==> src/rtl/id_ex_stage_pkg.sv <==
// Shared decode constants for the ID/EX boundary: opcodes, functs,
// ALU control codes, immediate-extension modes and forward selects.
package id_ex_stage_pkg;

    // Primary opcodes
    localparam logic [5:0] OP_RTYPE = 6'h00;
    localparam logic [5:0] OP_J     = 6'h02;
    localparam logic [5:0] OP_BEQ   = 6'h04;
    localparam logic [5:0] OP_BNE   = 6'h05;
    localparam logic [5:0] OP_ADDI  = 6'h08;
    localparam logic [5:0] OP_ADDIU = 6'h09;
    localparam logic [5:0] OP_SLTI  = 6'h0A;
    localparam logic [5:0] OP_SLTIU = 6'h0B;
    localparam logic [5:0] OP_ANDI  = 6'h0C;
    localparam logic [5:0] OP_ORI   = 6'h0D;
    localparam logic [5:0] OP_XORI  = 6'h0E;
    localparam logic [5:0] OP_LUI   = 6'h0F;
    localparam logic [5:0] OP_LW    = 6'h23;
    localparam logic [5:0] OP_SW    = 6'h2B;

    // R-type function codes
    localparam logic [5:0] FN_SLL  = 6'h00;
    localparam logic [5:0] FN_SRL  = 6'h02;
    localparam logic [5:0] FN_ADD  = 6'h20;
    localparam logic [5:0] FN_ADDU = 6'h21;
    localparam logic [5:0] FN_SUB  = 6'h22;
    localparam logic [5:0] FN_SUBU = 6'h23;
    localparam logic [5:0] FN_AND  = 6'h24;
    localparam logic [5:0] FN_OR   = 6'h25;
    localparam logic [5:0] FN_XOR  = 6'h26;
    localparam logic [5:0] FN_NOR  = 6'h27;
    localparam logic [5:0] FN_SLT  = 6'h2A;
    localparam logic [5:0] FN_SLTU = 6'h2B;

    typedef enum logic [3:0] {
        ALU_ADD = 4'd0,
        ALU_SUB = 4'd1,
        ALU_AND = 4'd2,
        ALU_OR  = 4'd3,
        ALU_XOR = 4'd4,
        ALU_NOR = 4'd5,
        ALU_SLT = 4'd6,
        ALU_SLL = 4'd7,
        ALU_SRL = 4'd8
    } alu_ctr_e;

    typedef enum logic [1:0] {
        EXT_SIGN  = 2'd0,
        EXT_ZERO  = 2'd1,
        EXT_LUI   = 2'd2,
        EXT_SHAMT = 2'd3
    } ext_mode_e;

    typedef enum logic [1:0] {
        FWD_RF = 2'b00,
        FWD_W  = 2'b01,
        FWD_M  = 2'b10
    } fwd_sel_e;

    // M stage is newer than W, so its match wins when both hit.
    function automatic logic [1:0] fwd_pick(input logic m_hit, input logic w_hit);
        if (m_hit)
            return FWD_M;
        else if (w_hit)
            return FWD_W;
        else
            return FWD_RF;
    endfunction

endpackage

==> src/rtl/id_ex_stage_alu_ctrl_decoder.sv <==
// Combinational main/ALU decoder: opcode + funct -> execute, memory and
// writeback controls. Unsupported encodings raise illegal with all writes off.
module alu_ctrl_decoder
    import id_ex_stage_pkg::*;
(
    input  logic [5:0] op,
    input  logic [5:0] funct,
    output logic [3:0] alu_ctr,
    output logic       alu_src,
    output logic       reg_dst,
    output logic [1:0] ext_mode,
    output logic       reg_write,
    output logic       mem_to_reg,
    output logic       mem_write,
    output logic       illegal
);

    // Decode the instruction class into its control bundle.
    always_comb begin
        alu_ctr    = ALU_ADD;
        alu_src    = 1'b0;
        reg_dst    = 1'b0;
        ext_mode   = EXT_SIGN;
        reg_write  = 1'b0;
        mem_to_reg = 1'b0;
        mem_write  = 1'b0;
        illegal    = 1'b0;
        case (op)
            OP_RTYPE: begin
                reg_dst   = 1'b1;
                reg_write = 1'b1;
                case (funct)
                    FN_ADD, FN_ADDU: alu_ctr = ALU_ADD;
                    FN_SUB, FN_SUBU: alu_ctr = ALU_SUB;
                    FN_AND:          alu_ctr = ALU_AND;
                    FN_OR:           alu_ctr = ALU_OR;
                    FN_XOR:          alu_ctr = ALU_XOR;
                    FN_NOR:          alu_ctr = ALU_NOR;
                    FN_SLT, FN_SLTU: alu_ctr = ALU_SLT;
                    // Shift amount travels as the B operand through SignImmE
                    FN_SLL: begin
                        alu_ctr  = ALU_SLL;
                        alu_src  = 1'b1;
                        ext_mode = EXT_SHAMT;
                    end
                    FN_SRL: begin
                        alu_ctr  = ALU_SRL;
                        alu_src  = 1'b1;
                        ext_mode = EXT_SHAMT;
                    end
                    default: begin
                        reg_write = 1'b0;
                        illegal   = 1'b1;
                    end
                endcase
            end
            OP_ADDI, OP_ADDIU: begin
                alu_src   = 1'b1;
                reg_write = 1'b1;
            end
            OP_SLTI, OP_SLTIU: begin
                alu_ctr   = ALU_SLT;
                alu_src   = 1'b1;
                reg_write = 1'b1;
            end
            OP_ANDI: begin
                alu_ctr   = ALU_AND;
                alu_src   = 1'b1;
                ext_mode  = EXT_ZERO;
                reg_write = 1'b1;
            end
            OP_ORI: begin
                alu_ctr   = ALU_OR;
                alu_src   = 1'b1;
                ext_mode  = EXT_ZERO;
                reg_write = 1'b1;
            end
            OP_XORI: begin
                alu_ctr   = ALU_XOR;
                alu_src   = 1'b1;
                ext_mode  = EXT_ZERO;
                reg_write = 1'b1;
            end
            OP_LUI: begin
                alu_src   = 1'b1;
                ext_mode  = EXT_LUI;
                reg_write = 1'b1;
            end
            OP_LW: begin
                alu_src    = 1'b1;
                reg_write  = 1'b1;
                mem_to_reg = 1'b1;
            end
            OP_SW: begin
                alu_src   = 1'b1;
                mem_write = 1'b1;
            end
            // Control flow is resolved in decode; E only sees a harmless subtract
            OP_BEQ, OP_BNE, OP_J: begin
                alu_ctr = ALU_SUB;
            end
            default: begin
                illegal = 1'b1;
            end
        endcase
    end

endmodule

==> src/rtl/id_ex_stage.sv <==
// Decode-to-execute pipeline register with forwarding-select generation
// and load-use hazard detection (one bubble per dependent load).
module id_ex_stage
    import id_ex_stage_pkg::*;
#(
    parameter int DATA_W = 32,
    parameter int REG_W  = 5
) (
    input  logic              clk,
    input  logic              rst_n,
    input  logic [31:0]       InstrD,
    input  logic [DATA_W-1:0] RD1D,
    input  logic [DATA_W-1:0] RD2D,
    input  logic              StallE,
    input  logic              FlushE,
    input  logic [REG_W-1:0]  WriteRegM,
    input  logic              RegWriteM,
    input  logic [REG_W-1:0]  WriteRegW,
    input  logic              RegWriteW,
    output logic [DATA_W-1:0] RD1E,
    output logic [DATA_W-1:0] RD2E,
    output logic [DATA_W-1:0] SignImmE,
    output logic [3:0]        ALUCtrE,
    output logic              ALUSrcE,
    output logic              RegWriteE,
    output logic              MemtoRegE,
    output logic              MemWriteE,
    output logic [REG_W-1:0]  RsE,
    output logic [REG_W-1:0]  RtE,
    output logic [REG_W-1:0]  WriteRegE,
    output logic [1:0]        ForwardAE,
    output logic [1:0]        ForwardBE,
    output logic              LwStallD,
    output logic              IllegalE
);

    // Instruction fields
    logic [5:0]       instr_op;
    logic [5:0]       instr_funct;
    logic [REG_W-1:0] f_rs;
    logic [REG_W-1:0] f_rt;
    logic [REG_W-1:0] f_rd;
    logic [4:0]       f_shamt;
    logic [15:0]      f_imm;

    assign instr_op    = InstrD[31:26];
    assign instr_funct = InstrD[5:0];
    assign f_rs        = InstrD[25:21];
    assign f_rt        = InstrD[20:16];
    assign f_rd        = InstrD[15:11];
    assign f_shamt     = InstrD[10:6];
    assign f_imm       = InstrD[15:0];

    // Decoder outputs
    logic [3:0] dec_alu_ctr;
    logic       dec_alu_src;
    logic       dec_reg_dst;
    logic [1:0] dec_ext_mode;
    logic       dec_reg_write;
    logic       dec_mem_to_reg;
    logic       dec_mem_write;
    logic       dec_illegal;

    alu_ctrl_decoder u_dec (
        .op         (instr_op),
        .funct      (instr_funct),
        .alu_ctr    (dec_alu_ctr),
        .alu_src    (dec_alu_src),
        .reg_dst    (dec_reg_dst),
        .ext_mode   (dec_ext_mode),
        .reg_write  (dec_reg_write),
        .mem_to_reg (dec_mem_to_reg),
        .mem_write  (dec_mem_write),
        .illegal    (dec_illegal)
    );

    // E register bank
    logic [DATA_W-1:0] rd1_q, rd1_d;
    logic [DATA_W-1:0] rd2_q, rd2_d;
    logic [DATA_W-1:0] sign_imm_q, sign_imm_d;
    logic [3:0]        alu_ctr_q, alu_ctr_d;
    logic              alu_src_q, alu_src_d;
    logic              reg_write_q, reg_write_d;
    logic              mem_to_reg_q, mem_to_reg_d;
    logic              mem_write_q, mem_write_d;
    logic [REG_W-1:0]  rs_q, rs_d;
    logic [REG_W-1:0]  rt_q, rt_d;
    logic [REG_W-1:0]  write_reg_q, write_reg_d;
    logic              illegal_q, illegal_d;

    logic              lw_stall;
    logic              is_shift;
    logic [REG_W-1:0]  write_reg_sel;
    logic [DATA_W-1:0] imm_ext;

    // Load in E whose destination is read by the instruction in D.
    assign lw_stall = mem_to_reg_q && (rt_q != '0) && ((rt_q == f_rs) || (rt_q == f_rt));

    assign is_shift      = (dec_ext_mode == EXT_SHAMT);
    assign write_reg_sel = dec_reg_dst ? f_rd : f_rt;

    // Form the B-side immediate according to the decoded extension mode.
    always_comb begin
        imm_ext = DATA_W'($signed(f_imm));
        case (dec_ext_mode)
            EXT_ZERO:  imm_ext = DATA_W'(f_imm);
            EXT_LUI:   imm_ext = DATA_W'({f_imm, 16'h0000});
            EXT_SHAMT: imm_ext = DATA_W'(f_shamt);
            default:   imm_ext = DATA_W'($signed(f_imm));
        endcase
    end

    // Next E contents: hold on stall, bubble on flush/load-use/illegal, else capture.
    always_comb begin
        rd1_d        = rd1_q;
        rd2_d        = rd2_q;
        sign_imm_d   = sign_imm_q;
        alu_ctr_d    = alu_ctr_q;
        alu_src_d    = alu_src_q;
        reg_write_d  = reg_write_q;
        mem_to_reg_d = mem_to_reg_q;
        mem_write_d  = mem_write_q;
        rs_d         = rs_q;
        rt_d         = rt_q;
        write_reg_d  = write_reg_q;
        illegal_d    = illegal_q;
        if (!StallE) begin
            if (FlushE || lw_stall || dec_illegal) begin
                rd1_d        = '0;
                rd2_d        = '0;
                sign_imm_d   = '0;
                alu_ctr_d    = ALU_ADD;
                alu_src_d    = 1'b0;
                reg_write_d  = 1'b0;
                mem_to_reg_d = 1'b0;
                mem_write_d  = 1'b0;
                rs_d         = '0;
                rt_d         = '0;
                write_reg_d  = '0;
                // Only a genuinely captured bad encoding is flagged
                illegal_d    = !FlushE && !lw_stall && dec_illegal;
            end else begin
                // Shifts operate on rt through the A port, so rt is renamed to rs
                rd1_d        = is_shift ? RD2D : RD1D;
                rd2_d        = RD2D;
                sign_imm_d   = imm_ext;
                alu_ctr_d    = dec_alu_ctr;
                alu_src_d    = dec_alu_src;
                reg_write_d  = dec_reg_write && (write_reg_sel != '0);
                mem_to_reg_d = dec_mem_to_reg;
                mem_write_d  = dec_mem_write;
                rs_d         = is_shift ? f_rt : f_rs;
                rt_d         = is_shift ? '0 : f_rt;
                write_reg_d  = write_reg_sel;
                illegal_d    = 1'b0;
            end
        end
    end

    // E pipeline register; async reset leaves a bubble in E.
    always_ff @(posedge clk or negedge rst_n) begin
        if (!rst_n) begin
            rd1_q        <= '0;
            rd2_q        <= '0;
            sign_imm_q   <= '0;
            alu_ctr_q    <= '0;
            alu_src_q    <= 1'b0;
            reg_write_q  <= 1'b0;
            mem_to_reg_q <= 1'b0;
            mem_write_q  <= 1'b0;
            rs_q         <= '0;
            rt_q         <= '0;
            write_reg_q  <= '0;
            illegal_q    <= 1'b0;
        end else begin
            rd1_q        <= rd1_d;
            rd2_q        <= rd2_d;
            sign_imm_q   <= sign_imm_d;
            alu_ctr_q    <= alu_ctr_d;
            alu_src_q    <= alu_src_d;
            reg_write_q  <= reg_write_d;
            mem_to_reg_q <= mem_to_reg_d;
            mem_write_q  <= mem_write_d;
            rs_q         <= rs_d;
            rt_q         <= rt_d;
            write_reg_q  <= write_reg_d;
            illegal_q    <= illegal_d;
        end
    end

    assign RD1E      = rd1_q;
    assign RD2E      = rd2_q;
    assign SignImmE  = sign_imm_q;
    assign ALUCtrE   = alu_ctr_q;
    assign ALUSrcE   = alu_src_q;
    assign RegWriteE = reg_write_q;
    assign MemtoRegE = mem_to_reg_q;
    assign MemWriteE = mem_write_q;
    assign RsE       = rs_q;
    assign RtE       = rt_q;
    assign WriteRegE = write_reg_q;
    assign IllegalE  = illegal_q;
    assign LwStallD  = lw_stall;

    // $0 is never forwarded; it always reads as zero from the register file.
    assign ForwardAE = fwd_pick(RegWriteM && (WriteRegM == rs_q) && (rs_q != '0),
                                RegWriteW && (WriteRegW == rs_q) && (rs_q != '0));
    assign ForwardBE = fwd_pick(RegWriteM && (WriteRegM == rt_q) && (rt_q != '0),
                                RegWriteW && (WriteRegW == rt_q) && (rt_q != '0));

endmodule
==> config.mk <==
export PLATFORM = ihp-sg13g2
export DESIGN_NAME = id_ex_stage
export DESIGN_NICKNAME = d
export VERILOG_FILES = /design/src/rtl/id_ex_stage_pkg.sv /design/src/rtl/id_ex_stage_alu_ctrl_decoder.sv /design/src/rtl/id_ex_stage.sv
export SDC_FILE = /design/constraint.sdc
export NUM_CORES = 1
export LEC_CHECK = 0
export BUFFER_PORTS_ARGS = -buffer_cell sg13g2_buf_2
export CORE_UTILIZATION = 35
export CTS_CLUSTER_SIZE = 7
export DETAILED_ROUTE_END_ITERATION = 8
export GPL_ROUTABILITY_DRIVEN = 0
export GPL_TIMING_DRIVEN = 0
export PLACE_DENSITY_LB_ADDON = 0.15
export SETUP_SLACK_MARGIN = 0.15
export SYNTH_ARGS = -nofsm -noshare
export SYNTH_HDL_FRONTEND = slang
export SYNTH_SLANG_ARGS = --single-unit
==> constraint.sdc <==
create_clock -name clk -period 1.9 [get_ports clk]
set_clock_uncertainty 0.2 [all_clocks]
set_input_delay 0.19 -clock clk [delete_from_list [all_inputs] [get_ports clk]]
set_output_delay 0.19 -clock clk [all_outputs]
set_load 0.02 [all_outputs]
Word level (Yosys, flattened, before mapping)
Index checks and enable logic that the tools add are counted.
{ "totals": {"word_cells": 112, "inputBits": 112, "out_inout_bits": 125, "reg_bits": 120} }
{ "op_classes": {"eq_ne": 33, "n_reduce_logical": 33, "mux": 34} }
{ "ops": {"columns": ["op", "n"], "rows": [
  ["$mux W32", 4],
  ["$pmux W32 S3", 1],
  ["$eq A6 B6 Y1 const B", 12],
  ["$eq A6 B4 Y1 const B", 8],
  ["$pmux W4 S8", 1],
  ["$eq A5 B5 Y1", 6],
  ["$mux W5", 6],
  ["$pmux W4 S6", 1],
  ["$reduce_bool A5 Y1", 3],
  ["$logic_and A1 B1 Y1", 13],
  ["$mux W1", 13],
  ["$reduce_or A13 Y1", 1],
  ["$eq A6 B2 Y1 const B", 2],
  ["$eq A6 B3 Y1 const B", 2],
  ["$logic_not A6 Y1", 2],
  ["$reduce_or A12 Y1", 1],
  ["$reduce_or A10 Y1", 1],
  ["$reduce_or A9 Y1", 1],
  ["$reduce_or A2 Y1", 4],
  ["$mux W2", 3],
  ["$pmux W1 S2", 3],
  ["$pmux W2 S3", 1],
  ["$reduce_or A3 Y1", 2],
  ["$eq A2 B2 Y1 const B", 2],
  ["4 further kinds", 7]
]} }

Depth between registers and ports, before layout
Gate-level depths: netlist of the first run.
{ "depth": {"ltp_word": 7, "ltp_mapped": 10, "ltp_nobuf": 6} }

Cells and area by module
From an unflattened synthesis of the first run, not the netlist that was laid out.
{ "unflattened": {"cells_unflattened": 709, "area_unflattened_um2": 11212.9} }
{ "modules_own_cells": {"columns": ["mod", "seq_area_each_um2", "cells_per_inst", "n_inst", "area_per_inst_um2"], "rows": [
  ["id_ex_stage", 5878.7, 649, 1, 10601.5],
  ["alu_ctrl_decoder", 0.0, 60, 1, 611.4]
]} }

Least setup slack after synthesis of the first run
Ideal clock, no wire load.
{ "synth_timing": {"path_kind": "register to register", "start": "register rt_q[0], in the netlist RtE[0]", "end": "register rd2_q[12], in the netlist RD2E[12]", "period_less_slack_ps": 1702, "arrival_ps": 1376, "stages_incl_launch_ff": 11, "t_required_ps": 1574, "setup_ps": 126, "n_path_buf": 4, "path_slack_ps": 198, "cell_sequence": "dfrbpq_1 buf_1 nor4_1 nor2b_1 nand2b_1 a21oi_1 or4_1 buf_4 buf_8 buf_8 o21ai_1"} }
{ "synth_between": {"elab_chain_cells": 6, "elab_cells_between_ends": 9, "classes_between": "2 x eq/ne; 1 x mux; 6 x reduce/logical"} }
{ "synth_lines": {"columns": ["element", "line", "source"], "rows": [
  ["from (decl)", "id_ex_stage.sv:87", "logic [REG_W-1:0] rt_q, rt_d;"],
  ["from (signal assigned)", "id_ex_stage.sv:185", "rt_q <= rt_d;"],
  ["$eq A5 B5 Y1 / $reduce_bool A5 Y1 (equally long branches)", "id_ex_stage.sv:97", "assign lw_stall = mem_to_reg_q && (rt_q != '0) && ((rt_q == f_rs) || (rt_q == f_rt));"],
  ["$logic_or A1 B1 Y1 / $logic_and A1 B1 Y1 (equally long branches)", "id_ex_stage.sv:97", null],
  ["$logic_and A1 B1 Y1 (*)", "id_ex_stage.sv:97", null],
  ["named net LwStallD", "id_ex_stage.sv:33", "output logic LwStallD,"],
  ["$logic_or A1 B1 Y1 (*) (2 in series)", "id_ex_stage.sv:128", "if (FlushE || lw_stall || dec_illegal) begin"],
  ["$mux W32 (*)", "id_ex_stage.sv:128", null],
  ["to (signal assigned)", "id_ex_stage.sv:177", "rd2_q <= rd2_d;"],
  ["to (decl)", "id_ex_stage.sv:79", "logic [DATA_W-1:0] rd2_q, rd2_d;"]
]} }
Mark *: on every way through the listed nets, which the timed path passes. The rest lies on a longest branch.
A chain may end at the register's enable or synchronous reset.

Worst setup path in the final report of the first run
{ "layout_timing": {"start": "register rt_q[3], in the netlist RtE[3]", "end": "output LwStallD"} }
{ "layout_between": {"elab_chain_cells": 3, "elab_cells_between_ends": 6, "classes_between": "2 x eq/ne; 4 x reduce/logical"} }
{ "layout_lines": {"columns": ["element", "line"], "rows": [
  ["$eq A5 B5 Y1 / $reduce_bool A5 Y1 (equally long branches)", "id_ex_stage.sv:97"],
  ["$logic_or A1 B1 Y1 / $logic_and A1 B1 Y1 (equally long branches)", "id_ex_stage.sv:97"],
  ["$logic_and A1 B1 Y1 (*)", "id_ex_stage.sv:97"],
  ["to (decl)", "id_ex_stage.sv:33"]
]} }
Mark *: on every way between the ends. The rest lies on a longest branch, timed or not.

==> results of run 1 <==
-- sequential cells by signal, indices dropped and copies added, names as in the netlist, 4 cells and up --
signal	count
ALUCtrE	4
RD1E	32
RD2E	32
RsE	5
RtE	5
SignImmE	32
WriteRegE	5
-- layout make-up --
class | count | area, sq um
plain buffers | 57 | 660
clock buffers | 49 | 1500
clock inverters | 8 | 43.5
fillers | 1690 | 13300
inverters | 42 | 229
multi-input cells | 472 | 4310
flip-flops and latches | 120 | 5880
repair buffers | 407 | 4570
-- cell usage in the layout (no fill, tap or decap), types with 2 or more instances in the layout --
cell / n
buf_2: 259
nand2_1: 137
o21ai_1: 124
dfrbpq_1: 117
dlygate4sd3_1: 101
buf_1: 76
a21oi_1: 66
inv_1: 50
buf_8: 46
nor2_1: 36
xnor2_1: 21
buf_16: 21
nand3_1: 16
xor2_1: 10
buf_4: 10
and2_1: 10
nor3_1: 8
nand4_1: 7
a22oi_1: 7
nor4_2: 6
and3_1: 5
nor4_1: 4
dfrbpq_2: 3
a21o_1: 3
nor2b_2: 2
nand2b_1: 2
a21oi_2: 2
nor2b_1: 2
and4_1: 2
-- stage by stage --
stage / util, % / hold slack (ns) / std cells
6_report: 56.3 / 0.0292 / 1155
5_1_grt: 56.3 / 0.0619 / 1155
4_1_cts: 55.0 / 0.00621 / 1144
3_5_place_dp: 44.0 / 0.0763 / 984
3_3_place_gp: 42.5 / 0.0744 / 921
2_1_floorplan: - / 0.0870 / 691
-- cell usage after synthesis --
cell / n / share of area (%)
inv_1: 42 / 2.1
nor4_1: 9 / 0.90
a21oi_2: 1 / 0.13
a22oi_1: 7 / 0.70
or4_1: 1 / 0.13
and4_1: 2 / 0.27
buf_1: 28 / 1.9
and2_1: 10 / 0.83
nor3_1: 8 / 0.67
buf_2: 21 / 1.7
buf_4: 5 / 0.67
nand3_1: 16 / 1.3
nand4_1: 7 / 0.70
nand2b_1: 2 / 0.17
dfrbpq_1: 120 / 54
buf_8: 3 / 0.65
nor2_1: 36 / 2.4
xnor2_1: 21 / 2.8
nor2b_1: 4 / 0.33
and3_1: 5 / 0.58
nand2_1: 137 / 9.1
a21o_1: 3 / 0.35
nor4_2: 1 / 0.20
o21ai_1: 124 / 10
a21oi_1: 67 / 5.6
xor2_1: 10 / 1.3
a221oi_1: 1 / 0.13
-- path summary, 6_finish.rpt --
path,from,slack [ns],depth (start not counted),end
max,RtE[3],0.15,8,LwStallD
min,InstrD[2],0.03,4,ALUCtrE[0]
max reg2reg,RtE[4],0.18,12,RD2E[13]
min reg2reg,RD2E[26],0.08,2,RD2E[26]
max in group asynchronous,rst_n,0.72,5,SignImmE[24]
min in group asynchronous,rst_n,0.12,3,RtE[4]
-- logic make-up after synthesis --
| logic type | synth area share (%) |
|---|---|
| compound gates | 17.2 |
| flops | 54.0 |
| buf+inv | 7.03 |
| xor+xnor | 4.13 |
| simple gates | 17.6 |
-- layer usage --
layer   global-route usage, %  vias up  wire [microns]
Metal1                      -     3325               -
Metal2                   25.3     3096           18400
Metal3                   17.1      130           16300
Metal4                      0        0             800
Metal5                      0        -               0
-- what timing repair did --
item	in CTS	in global routing
pin swaps	7	27
endpoints found under the setup margin	118	105
setup buffers	2	11
resized for setup	38	39
hold buffers	101	0
endpoints found under the hold margin	115	0
-- report_power, final --
group	internal [W]	switching (W)
clock network	0.00250	0.00102
logic	0.000332	0.000332
registers	0.00353	0.0000311
-- critical path, delay by kind of cell, from the launching register on --
kind                   cells  cell delay (ns)
flip-flops                 1             0.18
AND/OR/NAND/NOR            2             0.25
XOR/XNOR                   1             0.10
AO/OA/AOI/OAI              1             0.11
buffers and inverters      4             0.35
==> reports/results.tsv, run 1 <==
stage	metric	value	unit
logic_synthesis	syn nets	803	
sta	max-fanout violation count	1	
floorplanning	Die Area	44700	sq um
floorplanning	io pins	237	
placement	DP Area	13400	sq um
run_status	outcome	complete, but fails checks	
routing	Iteration-0 DRC Markers	341	
clock_network	CTS buffer count	49	
clock_network	CTS tree	done	
worst_setup_path	CP most frequent cell	buf_1	
clock_network	clock root buffer	buf_8	
sta	# setup viols final	0	
worst_hold_path	worst min path class	primary input to register	
placement	dpl ws	-0.474	ns
routing	wirelength, routed	35500	microns
routing	vias	6551	
worst_setup_path	WS Path Type	register to primary output	
global_routing	global-route wire length before repair	51600	microns
worst_setup_path	CP peak stage delay	0.18	ns
pwr	Tot Pwr	0.00775	W
logic_synthesis	Synth Warn #	1	
logic_synthesis	Seq/Total Area, Yosys	54.0	%
sta	Final WS setup	0.151	ns
floorplanning	Tap Cells	0	
worst_setup_path	crit path DAT	1.36	ns
logic_synthesis	Gate Count Post-Synth	691	
sta	final slew viol count	0	
logic_synthesis	number of synthesized register bits	120	
floorplanning	die height	211	microns
global_routing	antenna violations before repair	0	
sta	RSZ-0062 raised after global routing	true	
finish	number of diodes	0	
finish	Final Net Count	1261	
worst_setup_path	slowest CP cell	dfrbpq_2	
routing	ANT nets after route	0	
global_routing	vias in the first global route	6921	
run_status	failing checks	fanout limit	
finish	Post-Layout Inst Area	17200	sq um
placement	dpl hpwl	26900	microns
run	max_cap viols	0	
placement	input/output buffers	230	
floorplanning	Initial Util	35.7	%
floorplanning	die width	211	microns
finish	share of cells above drive strength 1	30.2	%
floorplanning	CORE AREA	30500	sq um
sta	TNS Setup	0	ns
logic_synthesis	Post-Syn Area	10900	sq um
worst_setup_path	startpoint types	register	
global_routing	largest net degree at the start of global routing	17	
worst_setup_path	Crit path required time	1.51	ns
sta	actual slew at the worst max-slew pin	0.288	ns
sta	Slew headroom	88.5	%
pwr	leakage	978	nW
worst_setup_path	Crit. End Element	primary output	
clock_network	Clock Latency Late Sink	0.37	ns
pwr	VDD IR-drop max	7.39	mV
worst_setup_path	crit path max fanout	6	
clock_network	H-tree level count	5	
sta	Final Cycle Share	92.0	%
routing	DRC	0	
routing	DRT Pass-1 Iters	4	
sta	Max Freq	0.572	GHz
pwr	power per cell area	451	nW/um^2
sta	Final Hold Fails	0	
worst_setup_path	CP cell instances	buf_8 -> buf_1 -> xor2_1 -> nor3_1 -> nand3_1 -> a21oi_2 -> buf_1 -> buf_2	
clock_network	Clock Path Buffers	3	
sta	post-layout min period	1.75	ns
logic_synthesis	Mapped Avg Cell Area	15.8	sq um
clock_network	Reg clk slew, reported paths	0.02	ns
routing	Vias/cell	5.67	
clock_network	clk sink count	120	
global_routing	Tot GR Track Use	10.4	%
finish	area delta synth->final	58.0	%
logic_synthesis	synth unique cells	27	
global_routing	grt ovf	0	
routing	wire per inst	30.8	microns
floorplanning	Rows	46	
No activity file was read; power rests on OpenSTA's default activity.
==> run 2: changes to the inputs <==
--- a/config.mk
+++ b/config.mk
@@ -6,13 +6,13 @@
 export NUM_CORES = 1
 export LEC_CHECK = 0
 export BUFFER_PORTS_ARGS = -buffer_cell sg13g2_buf_2
-export CORE_UTILIZATION = 35
+export CORE_UTILIZATION = 51
 export CTS_CLUSTER_SIZE = 7
 export DETAILED_ROUTE_END_ITERATION = 8
 export GPL_ROUTABILITY_DRIVEN = 0
 export GPL_TIMING_DRIVEN = 0
 export PLACE_DENSITY_LB_ADDON = 0.15
-export SETUP_SLACK_MARGIN = 0.15
+export SETUP_SLACK_MARGIN = 0.2
 export SYNTH_ARGS = -nofsm -noshare
 export SYNTH_HDL_FRONTEND = slang
 export SYNTH_SLANG_ARGS = --single-unit
==> reports/results.tsv, run 2 (same netlist as run 1, synthesis figures left out) <==
stage	metric	value	unit
global_routing	largest net degree at the start of global routing	17	
sta	Slew headroom	89.7	%
floorplanning	CORE AREA	20900	sq um
floorplanning	Die Area	32800	sq um
sta	worst hold slack	0.00758	ns
worst_setup_path	Crit path depth	13	
global_routing	Tot GR Track Use	14.8	%
pwr	leakage	406	nW
floorplanning	die width	181	microns
routing	wire per inst	32.5	microns
finish	area delta synth->final	61.7	%
clock_network	clk sink count	120	
run_status	failing checks	fanout limit	
sta	actual slew at the worst max-slew pin	0.259	ns
worst_setup_path	slowest CP cell	or4_1	
placement	DP Area	13400	sq um
finish	Final Net Count	1278	
worst_setup_path	Reg2Reg Depth	13	
finish	share of cells above drive strength 1	31.0	%
floorplanning	io pins	237	
finish	Post-Layout Inst Area	17600	sq um
pwr	Internal	0.00639	W
global_routing	global-route wire length before repair	54800	microns
worst_setup_path	CP peak stage delay	0.23	ns
sta	final slew viol count	0	
pwr	power per cell area	444	nW/um^2
clock_network	clock root buffer	buf_8	
worst_setup_path	reg2reg setup slack	0.14	ns
clock_network	Clock Latency Late Sink	0.37	ns
worst_setup_path	CP most frequent cell	buf_8	
floorplanning	Rows	38	
worst_setup_path	CP cell instances	buf_8 -> buf_1 -> xor2_1 -> nor3_2 -> nand3_1 -> a21oi_2 -> or4_1 -> buf_8 -> buf_16 -> buf_1 -> buf_8 -> buf_16 -> o21ai_1	
run	max_cap viols	0	
finish	commonest non-fill, non-tap cells in the layout	buf_2, nand2_1, o21ai_1	
worst_hold_path	Hold Path Depth	5	
pwr	Comb power frac	9.0	%
sta	# setup viols final	0	
pwr	power share of the clock group	45.4	%
worst_setup_path	WS Path Type	register to register	
clock_network	H-tree level count	5	
routing	wirelength, routed	38100	microns
floorplanning	die height	181	microns
worst_setup_path	Crit path required time	1.93	ns
worst_setup_path	startpoint types	register	
finish	post-route core utilization	84.3	%
sta	post-layout min period	1.76	ns
clock_network	CTS tree	done	
worst_setup_path	delay-heaviest family, CP	buffers and inverters	
sta	Final Cycle Share	92.8	%
clock_network	Reg clk slew, reported paths	0.03	ns
routing	Vias/cell	6.26	
floorplanning	Tap Cells	0	
run_status	outcome	complete, but fails checks	
pwr	Sequential Power Share	45.6	%
pwr	VDD IR-drop max	7.34	mV
clock_network	CTS buffer count	49	
finish	commonest non-fill, non-tap cell in the layout	buf_2	
placement	dpl hpwl	25900	microns
worst_setup_path	crit path max fanout	8	
pwr	Tot Pwr	0.00782	W
sta	max-fanout violation count	1	
clock_network	Clock Path Buffers	3	
routing	vias	7341	
global_routing	antenna violations before repair	0	
worst_setup_path	CP bufs+invs	7	
routing	DRC	0	
worst_setup_path	crit path DAT	1.80	ns
global_routing	grt ovf	0	
pwr	NetSw	0.00143	W
routing	ANT nets after route	0	
placement	input/output buffers	230	
pwr	sw frac	18.3	%
floorplanning	Initial Util	52.1	%
finish	number of diodes	0	
sta	Final Hold Fails	0	
global_routing	vias in the first global route	7168	
sta	Max Freq	0.567	GHz
worst_hold_path	worst min path class	primary input to register	
routing	Iteration-0 DRC Markers	718	
routing	DRT Pass-1 Iters	5	
sta	RSZ-0062 raised after global routing	true	
worst_setup_path	Crit. End Element	register	
==> run 2: area by class of cell <==
type                    instances  area [sq um]
repair buffers                424          4840
fillers                       685          3280
clock buffers                  49          1500
multi-input cells             472          4360
plain buffers                  57           735
flip-flops and latches        120          5890
clock inverters                 8          43.5
inverters                      42           229
==> run 2: routing by layer <==
metal,wire length [microns],up-vias,GRT usage (%)
Metal5,21,-,0
Metal1,-,3353,-
Metal4,3150,2,1.46
Metal3,15400,454,21.0
Metal2,19500,3532,38.9
==> run 2: power groups by stage <==
stage	Combinational, W	Clock [W]	Sequential, W
6_report	0.000702	0.00355	0.00357
5_1_grt	0.000746	0.00368	0.00357
4_1_cts	0.000647	0.00352	0.00356
3_5_place_dp	0.000491	0	0.00359
3_3_place_gp	0.000451	0	0.00359
2_1_floorplan	0.000172	0	0.00363
==> run 2: what timing repair did <==
action	in CTS	in global routing
hold buffers	102	2
gates resized for setup	60	39
endpoints found under the setup margin	119	120
setup buffers	8	19
pin swaps	13	58
endpoints found under the hold margin	116	3
==> run 2: path summary, 6_finish.rpt <==
kind,from,to
hold reg to reg,ALUCtrE[0],ALUCtrE[0]
max in group asynchronous,rst_n,SignImmE[12]
setup reg to reg,RtE[4],RD2E[3]
hold / removal,InstrD[30],WriteRegE[2]
setup / recovery,RtE[4],RD2E[3]
min in group asynchronous,rst_n,SignImmE[1]
==> run 2: tightest hold or removal path, delay by kind of cell <==
family	cells	cell delay [ns]
buf+inv	1	0.07
simple gates	2	0.17
compound gates	2	0.11
==> run 2: through the flow <==
step                std cells  setup slack [ns]  TNS (ns)
floorplan                 691             0.202         0
global placement          921            -0.183    -18.36
detailed placement        985            -0.419    -34.47
CTS                      1152             0.145         0
global route             1172            0.0343         0
finish                   1172             0.138         0
